[src/rtl/mux_scan_sequencer_pkg.sv]
// mux_scan_pkg: shared types and constants for the mux scan sequencer.
//   state_t    - FSM state encoding (IDLE/SCAN/DONE, 2 bits)
//   CH_A..CH_D - channel index values, equal to the {s1,s0} select code
//   SETTLE_W   - settle counter width
package mux_scan_pkg;

  typedef enum logic [1:0] {
    IDLE = 2'd0,
    SCAN = 2'd1,
    DONE = 2'd2
  } state_t;

  localparam logic [1:0] CH_A = 2'd0;
  localparam logic [1:0] CH_B = 2'd1;
  localparam logic [1:0] CH_C = 2'd2;
  localparam logic [1:0] CH_D = 2'd3;

  localparam int unsigned SETTLE_W = 4;

endpackage

[src/rtl/mux_scan_sequencer_settle_counter.sv]
// settle_counter: counts the cycles that one select code is held.
//   clk      - system clock, rising edge
//   reset_n  - asynchronous active-low reset
//   clear    - synchronous clear to 0 (has priority over enable)
//   enable   - advance the count; wraps to 0 after SETTLE-1
//   terminal - high while enabled and count == SETTLE-1
module settle_counter
  import mux_scan_pkg::*;
#(
  parameter int unsigned SETTLE = 1
) (
  input  logic clk,
  input  logic reset_n,
  input  logic clear,
  input  logic enable,
  output logic terminal
);

  localparam logic [SETTLE_W-1:0] LAST = SETTLE_W'(SETTLE - 1);

  logic [SETTLE_W-1:0] r_cnt;

  always_ff @(posedge clk or negedge reset_n) begin
    if (!reset_n) begin
      r_cnt <= '0;
    end else if (clear) begin
      r_cnt <= '0;
    end else if (enable) begin
      if (r_cnt == LAST) r_cnt <= '0;
      else               r_cnt <= r_cnt + 1'b1;
    end
  end

  assign terminal = enable && (r_cnt == LAST);

endmodule

[src/rtl/mux_scan_sequencer.sv]
// mux_scan_sequencer: sweeps the 4:1 mux selects through channels a..d,
// samples mux_out once per channel and presents the 4-bit word with a
// valid/ready handshake.
//   clk, reset_n - clock (rising edge), asynchronous active-low reset
//   start        - request a sweep (honoured in IDLE and at the handshake)
//   mux_out      - output of the 4:1 mux being scanned
//   s0, s1       - registered mux select
//   data_out     - captured word, bit {s1,s0} = channel sampled with that select
//   valid, ready - output handshake
//   busy         - high in SCAN and DONE
module mux_scan_sequencer
  import mux_scan_pkg::*;
#(
  parameter int unsigned SETTLE      = 1,
  parameter bit          AUTO_REPEAT = 1'b0
) (
  input  logic       clk,
  input  logic       reset_n,
  input  logic       start,
  input  logic       mux_out,
  output logic       s0,
  output logic       s1,
  output logic [3:0] data_out,
  output logic       valid,
  input  logic       ready,
  output logic       busy
);

  state_t     r_state, w_state_nxt;
  logic [1:0] r_ch, w_ch_nxt;
  logic [2:0] r_shadow, w_shadow_nxt;
  logic [3:0] r_data, w_data_nxt;
  logic       r_valid, w_valid_nxt;
  logic       r_busy, w_busy_nxt;
  logic       w_term;
  logic       w_cnt_clear;
  logic       w_cnt_en;

  // Counter sits at 0 outside SCAN, so every sweep starts with a full settle.
  assign w_cnt_en    = (r_state == SCAN);
  assign w_cnt_clear = (r_state != SCAN);

  settle_counter #(.SETTLE(SETTLE)) u_settle (
    .clk      (clk),
    .reset_n  (reset_n),
    .clear    (w_cnt_clear),
    .enable   (w_cnt_en),
    .terminal (w_term)
  );

  always_ff @(posedge clk or negedge reset_n) begin
    if (!reset_n) r_state <= IDLE;
    else          r_state <= w_state_nxt;
  end

  always_ff @(posedge clk or negedge reset_n) begin
    if (!reset_n) begin
      r_ch     <= CH_A;
      r_shadow <= '0;
      r_data   <= '0;
      r_valid  <= 1'b0;
      r_busy   <= 1'b0;
    end else begin
      r_ch     <= w_ch_nxt;
      r_shadow <= w_shadow_nxt;
      r_data   <= w_data_nxt;
      r_valid  <= w_valid_nxt;
      r_busy   <= w_busy_nxt;
    end
  end

  always_comb begin
    w_state_nxt  = r_state;
    w_ch_nxt     = r_ch;
    w_shadow_nxt = r_shadow;
    w_data_nxt   = r_data;
    w_valid_nxt  = r_valid;
    unique case (r_state)
      IDLE: begin
        if (start) begin
          w_state_nxt = SCAN;
          w_ch_nxt    = CH_A;
        end
      end
      SCAN: begin
        if (w_term) begin
          // Channel d bypasses the shadow and lands directly in data_out.
          unique case (r_ch)
            CH_A: w_shadow_nxt[0] = mux_out;
            CH_B: w_shadow_nxt[1] = mux_out;
            CH_C: w_shadow_nxt[2] = mux_out;
            CH_D: begin
              w_data_nxt  = {mux_out, r_shadow};
              w_valid_nxt = 1'b1;
              w_state_nxt = DONE;
            end
          endcase
          if (r_ch != CH_D) w_ch_nxt = r_ch + 2'd1;
        end
      end
      DONE: begin
        if (r_valid && ready) begin
          w_valid_nxt = 1'b0;
          w_ch_nxt    = CH_A;
          w_state_nxt = (AUTO_REPEAT || start) ? SCAN : IDLE;
        end
      end
      default: begin
        w_state_nxt = IDLE;
        w_ch_nxt    = CH_A;
      end
    endcase
    w_busy_nxt = (w_state_nxt != IDLE);
  end

  assign s0       = r_ch[0];
  assign s1       = r_ch[1];
  assign data_out = r_data;
  assign valid    = r_valid;
  assign busy     = r_busy;

endmodule

[config.mk]
export PLATFORM = asap7
export DESIGN_NAME = mux_scan_sequencer
export DESIGN_NICKNAME = d
export VERILOG_FILES = /design/src/rtl/mux_scan_sequencer_pkg.sv /design/src/rtl/mux_scan_sequencer_settle_counter.sv /design/src/rtl/mux_scan_sequencer.sv
export SDC_FILE = /design/constraint.sdc
export NUM_CORES = 1
export LEC_CHECK = 0
export ABC_CLOCK_PERIOD_IN_PS = 373
export BUFFER_PORTS_ARGS = -buffer_cell BUFx2_ASAP7_75t_R
export CAP_MARGIN = 20
export CORE_MARGIN = 1.5
export CORE_UTILIZATION = 56
export CORNER = TC
export CTS_CLUSTER_DIAMETER = 40
export DETAILED_ROUTE_END_ITERATION = 10
export MAX_ROUTING_LAYER = M5
export PLACE_DENSITY_LB_ADDON = 0.08
export SLEW_MARGIN = 10
export SYNTH_ARGS = -nofsm -noshare
export SYNTH_HDL_FRONTEND = slang
export SYNTH_HIERARCHICAL = 1
export SYNTH_MINIMUM_KEEP_SIZE = 0
export SYNTH_SLANG_ARGS = --single-unit
[constraint.sdc]
# times in ps, capacitances in fF
create_clock -name clk -period 373 [get_ports clk]
set_input_delay 55.95 -clock clk [delete_from_list [all_inputs] [get_ports clk]]
set_output_delay 55.95 -clock clk [all_outputs]
set_load 5 [all_outputs]
==> metrics, run 1 <==
status=completed; DRC marker count from the first detailed-route iteration=18; setup violators final=0; vias in the first global route=883; kind of start point of the critical path=flip-flop; final wirelength=226 um; Adder-Cell Fraction of Synth Area=0%; Ys Warns=33; clock latency on the worst-skew pair=45 ps; Syn Area/Cell=0.139 um^2; Critical Path End Type=flip-flop; TritonCTS clock tree=done; FF+latch count, synth=17; Worst-path clk slew=31 ps; clock sink total=17; MaxCap Viol Count=0; compound-cell area share of the yosys netlist=18.9%; drt wl/cell=1.42 um; M3 Wirelength=117 um; CTS HTree Levels=1; required time of the worst setup path=406 ps; Final Max Slew Viols=0; Die Wd=7.89 um; Clock Tree Buf Depth=2; hold buffers post-CTS=0; commonest non-fill, non-tap cell in the layout=INVx1; DR vias/cell=5.81; grt ovf=0; Max IR drop VDD=8.09 mV; # fillers=118; DRT Pass-1 Iters=2; Netlist cell types=30; critical path arrival=345 ps; largest net degree at the start of global routing=18; synthesized area=13.4 um^2; # port buffers=12; post-synthesis simple-gate area fraction=22.4%; Slew @ Worst Pin=72.4 ps; FP Rows=17; global-route wire length before repair=391 um; number of diodes=0; Hold Crit Class=input port to async pin; P&R area growth vs syn=20.6%; root buf cell=BUFx2; Final ANT Viol Nets=0; M2 WL=77 um; clock skew=3.51 ps; final worst path period need=313 ps; chip height=7.89 um; DRC=0; post-synthesis xor/xnor area fraction=0%; fraction of layout cells with a size suffix above 1=28.8%; Boundary Pins=13; unrepaired setup endpoints after global routing=false; via count=924; post-synthesis sequential area ratio=48.2%; initial core utilization=59.9%; DPL Wire Length=181 um; Post-CTS Setup Bufs=0; core footprint=22.3 um^2; total negative setup slack=0 ps; Tcrit/Tclk final=83.8%; PD cells=17,600 mW/mm^2; Slew Limit Headroom=77.4%; Static Leakage=10.3 nW; layout net count=131; Final Core Density=72.3%; M4 wire len=23 um; GRT Total Usage=6.52%; CP Class=flip-flop to flip-flop; Max Clock Freq=3.20 GHz; most frequent cells in the layout=INVx1, DFFASRHQNx1, TIEHIx1; PostCTS Resize Cnt=0; Routability Congestion=0.549; Synth Instances=96; critical-path maximum fanout=10; area of the die=62.2 um^2; largest family of logic cells by synthesized area=simple AND/OR/NAND/NOR gates; CTS Buf Count=3; Final Hold Viols=0
final cells by class:
cell class,instances,area [um^2],area share (%)
clock buffer,4,0.423,2.62
inverter,21,1.05,6.51
multi-input combinational,53,5.51,34.2
sequential,17,6.44,40.0
tap,34,0.991,6.15
tie,17,0.744,4.61
timing repair buffer,13,0.962,5.97
through the flow:
step / cells / setup WS [ps] / total power, mW / instance area, um^2 / hold WS [ps]
after floorplan: 111 / 70.4 / 0.222 / 14.0 / 34.8
after global placement: 155 / 70.6 / 0.245 / 15.7 / 56.2
after detailed placement: 155 / 65.2 / 0.248 / 15.7 / 59.0
after CTS: 159 / 61.8 / 0.285 / 16.1 / 11.7
after global routing: 159 / 52.4 / 0.294 / 16.1 / 10.4
final: 159 / 60.3 / 0.283 / 16.1 / 11.4
final timing paths:
path | startpoint | depth (start not counted) | to | slack, ps
max reg2reg | r_state[0] | 7 | data_out[3] | 60
max in group asynchronous | reset_n | 1 | u_settle/r_cnt[3] | 339
min reg2reg | valid | 1 | valid | 57
min | reset_n | 1 | r_shadow[2] | 11
min in group clk | start | 2 | r_state[0] | 34
max | r_state[0] | 7 | data_out[3] | 60
synthesized netlist by cell type:
library cell | instances | area [um^2]
INVx4 | 1 | 0.0875
AO221x1 | 1 | 0.146
AO22x2 | 1 | 0.146
DFFASRHQNx1 | 17 | 6.44
OA31x2 | 1 | 0.219
BUFx4f | 1 | 0.117
AO21x2 | 1 | 0.102
TIEHIx1 | 2 | 0.0875
OR5x1 | 1 | 0.117
OR4x1 | 3 | 0.306
NOR3x1 | 1 | 0.160
OR3x1 | 2 | 0.175
AO21x1 | 5 | 0.437
NOR2x1 | 1 | 0.0875
OR2x2 | 5 | 0.437
AO32x1 | 1 | 0.117
OAI21x1 | 2 | 0.233
OA21x2 | 5 | 0.510
AND3x1 | 4 | 0.350
AO22x1 | 2 | 0.262
AOI21x1 | 3 | 0.350
AND4x1 | 5 | 0.510
INVx2 | 1 | 0.0583
BUFx3 | 1 | 0.0875
INVx1 | 18 | 0.787
NAND2x2 | 1 | 0.146
INVx6 | 1 | 0.117
AND2x2 | 2 | 0.175
BUFx2 | 1 | 0.0729
NAND2x1 | 6 | 0.525
worst max-delay path: stages (launching register included):
cell and delay [ps]:
DFFASRHQNx1 91, INVx4 20, NAND2x2 25, INVx6 20, AND3x1 34, AND4x1 59, AND2x2 32, AO21x2 16
logic make-up (layout without fill, tap and decap cells):
group / Yosys count / in the layout
AO/OA/AOI/OAI: 22 / 22
buffers and inverters: 24 / 38
flip-flops: 17 / 17
other: 2 / 17
AND/OR/NAND/NOR: 31 / 31
report_power, final:
part           switching, mW  internal [mW]  total, mW
Sequential            0.0204         0.0781     0.0984
Clock                 0.0174         0.0195     0.0369
Combinational         0.0883         0.0595      0.148
Total                  0.126          0.157      0.283
flip-flops by register name (all words and copies together) (netlist names):
signal and flops:
r_shadow 3, data_out 4, valid 1, busy 1, u_settle/r_cnt 4, r_ch 2, r_state 2
layer usage:
layer	share of wire, %	vias to the layer above	track usage [%]
M6	0	0	-
M7	0	-	-
M1	-	358	-
M3	52	60	10.3
M2	34	494	10.5
M4	10	12	1.38
M5	4.0	0	2.17
Note: power is estimated with default switching activity, not from simulation.
==> run 2, diff against run 1 <==
--- a/config.mk
+++ b/config.mk
@@ -5,11 +5,12 @@
 export SDC_FILE = /design/constraint.sdc
 export NUM_CORES = 1
 export LEC_CHECK = 0
-export ABC_CLOCK_PERIOD_IN_PS = 373
+export ABC_AREA = 1
+export ABC_CLOCK_PERIOD_IN_PS = 280
 export BUFFER_PORTS_ARGS = -buffer_cell BUFx2_ASAP7_75t_R
 export CAP_MARGIN = 20
 export CORE_MARGIN = 1.5
-export CORE_UTILIZATION = 56
+export CORE_UTILIZATION = 52
 export CORNER = TC
 export CTS_CLUSTER_DIAMETER = 40
 export DETAILED_ROUTE_END_ITERATION = 10
==> constraint.sdc (replaced) <==
# times in ps, capacitances in fF
create_clock -name clk -period 280 [get_ports clk]
set_input_delay 42 -clock clk [delete_from_list [all_inputs] [get_ports clk]]
set_output_delay 42 -clock clk [all_outputs]
set_load 5 [all_outputs]
==> run 2 against run 1 <==
- clock-buffer cell count unchanged
- maximum frequency increased by 19%
- power up 52%
- largest cell class is now multi-input combinational cells
- register-to-register slack got worse by 44 ps
- combinational power grew 76%
==> metrics, run 2 <==
Routability Congestion=0.597 (+8.7%); vias in the first global route=950 (+7.6%); Die Wd=8.38 um (+6.2%); Final Hold Viols=0 (unchanged); root buf cell=BUFx2; initial core utilization=54.8% (-5.1 points); critical path arrival=290 ps (-56 ps); CTS HTree Levels=1 (unchanged); layout net count=151 (+15%); FP Rows=19 (+2); Post-CTS Setup Bufs=0 (unchanged); Clock Tree Buf Depth=2 (unchanged); global-route wire length before repair=391 um (unchanged); # port buffers=12 (unchanged); Post-synth top cells=DFFASRHQNx1, OAI21x1, INVx1, NOR2x1, NAND2x1; Static Leakage=12.5 nW (+21%); most frequent cells in the layout=DFFASRHQNx1, TIEHIx1, BUFx2; CP Class=flip-flop to flip-flop; setup violators final=0 (unchanged); GRT Total Usage=5.59% (-0.93 points); DRC marker count from the first detailed-route iteration=8 (-10); DRC=0 (unchanged); CTS Buf Count=3 (unchanged); MaxCap Viol Count=0 (unchanged); Max IR drop VDD=11.8 mV (+46%); largest family of logic cells by synthesized area=simple AND/OR/NAND/NOR gates; Final ANT Viol Nets=0 (unchanged); P&R area growth vs syn=23.2%; grt ovf=0 (unchanged); chip height=8.38 um (+6.2%); DRT Pass-1 Iters=2 (unchanged); core footprint=27.4 um^2 (+23%); Adder-Cell Fraction of Synth Area=0% (unchanged); Syn Area/Cell=0.139 um^2 (about the same); DP Cell Count=178 (+15%); Worst-path clk slew=32 ps (about the same); Slew @ Worst Pin=73.4 ps (+0.968 ps); compound-cell area share of the yosys netlist=17.6% (-1.3 points); post-place instance area=18.0 um^2 (+15%); top cell type's share of synthesized area=42.9% (-5.3 points); total negative setup slack=0 ps (unchanged); final wirelength=222 um (-1.8%); Hold Crit Class=input port to async pin; non-filler cells, final=183 (+15%); post-synthesis sequential area ratio=42.9% (-5.3 points); drt wl/cell=1.21 um (-15%); Critical Path End Type=flip-flop; PD cells=23,200 mW/mm^2 (+32%); Synth area leader=DFFASRHQNx1; synthesized area=15.0 um^2 (+12%); fraction of layout cells with a size suffix above 1=33.1% (+4.3 points); Ys Warns=33 (unchanged); largest net degree at the start of global routing=18 (unchanged); Final Max Slew Viols=0 (unchanged); clock sink total=17 (unchanged); Max Clock Freq=3.79 GHz (+19%); status=completed; Boundary Pins=13 (unchanged); number of diodes=0 (unchanged); unrepaired setup endpoints after global routing=false; Tcrit/Tclk final=94.2% (+10 points); via count=934 (+1.1%); critical-path maximum fanout=6 (-4); main flop type after synthesis=DFFASRHQNx1; post-synthesis simple-gate area fraction=30.6% (+8.3 points); area of the die=70.2 um^2 (+13%); TritonCTS clock tree=done; DPL Wire Length=189 um (+4.4%); Slew Limit Headroom=77.1% (-0.30 points); Synth Instances=108 (+13%); kind of start point of the critical path=flip-flop; Netlist cell types=25 (-17%); final worst path period need=264 ps (-49.0 ps); DR vias/cell=5.10 (-12%); post-synthesis xor/xnor area fraction=0% (unchanged); clock skew=3.96 ps (+0.455 ps); required time of the worst setup path=306 ps (-100 ps); Synth area leaders=DFFASRHQNx1, OAI21x1, NOR2x1; clock latency on the worst-skew pair=45 ps (about the same); FF+latch count, synth=17 (unchanged); design area=18.5 um^2 (+15%); top-count cell post-synth=DFFASRHQNx1; r2r setup slk=16 ps (-44 ps); FFs w/ async S/R, synth=100% (unchanged)
==> run 2: changes by cell type in the layout (fill, tap and decap cells not counted), sizes merged, moves of 2 or more <==
cell	before	now
AND2	2	5
AND3	4	1
AND4	5	1
AO22	3	0
AOI21	3	1
BUF	17	24
INV	21	19
NAND2	7	15
NAND3	0	2
NOR2	1	16
OA21	5	2
OAI21	2	14
OR2	5	1
OR4	3	0
==> run 2: path summary, 6_finish.rpt <==
path	start	to	cells after the start
min reg2reg	r_shadow[2]	data_out[2]	1
max reg2reg	u_settle/r_cnt[1]	r_shadow[2]	6
min	reset_n	data_out[3]	2
max	u_settle/r_cnt[1]	r_shadow[2]	6
min in group clk	mux_out	r_shadow[1]	3
max in group asynchronous	reset_n	r_state[0]	2
==> run 2: routing by layer <==
layer	part of all wire, %	GRT usage (%)	wire length [um]	vias up
M3	48	8.82	107	24
M4	4.1	1.24	9	9
M7	0	-	0	-
M1	-	-	-	390
M5	4.1	1.32	9	0
M6	0	-	0	0
M2	43	9.51	96	511
==> run 2: where the power goes <==
part | internal [mW] | switching, mW | leakage, nW | total, mW
registers | 0.0992 | 0.0214 | 2.79 | 0.121
logic | 0.0960 | 0.165 | 9.15 | 0.261
clock network | 0.0260 | 0.0231 | 0.512 | 0.0490
total | 0.221 | 0.209 | 12.5 | 0.430
==> run 2: critical path, stage by stage, from the launching register on <==
cell and delay, ps:
DFFASRHQNx1 76, AND4x1 42, AND2x2 30, AND3x1 41
BUFx3 31, NAND2x1 11, OAI21x1 12
==> run 2: through the flow <==
| step | power, mW | util, % | hold slack [ps] | setup slack [ps] |
|---|---|---|---|---|
| 2_1_floorplan | 0.349 | - | 20.8 | 1.97 |
| 3_3_place_gp | 0.382 | 65.7 | 53.9 | 20.2 |
| 3_5_place_dp | 0.386 | 65.7 | 54.3 | 17.0 |
| 4_1_cts | 0.434 | 67.5 | 15.1 | 16.5 |
| 5_1_grt | 0.447 | 67.5 | 14.1 | 8.33 |
| 6_report | 0.430 | 67.5 | 13.6 | 16.4 |
==> run 2: cells by family (layout without fill, tap and decap cells) <==
family	after synthesis	in the layout
AO/OA/AOI/OAI	24	24
buffers and inverters	21	43
flip-flops	17	17
other	2	17
AND/OR/NAND/NOR	44	44
==> run 2: area by class of cell <==
class                      count  area [um^2]
multi-input combinational     68         7.25
tie                           17        0.744
sequential                    17         6.44
timing repair buffer          20         1.56
fill                         172         8.91
clock buffer                   4        0.423
tap                           38         1.11
inverter                      19        0.991
==> run 2: repair_timing <==
action	CTS	global route
resized for setup	0	0
endpoints found under the hold margin	10	0
hold buffers	1	0
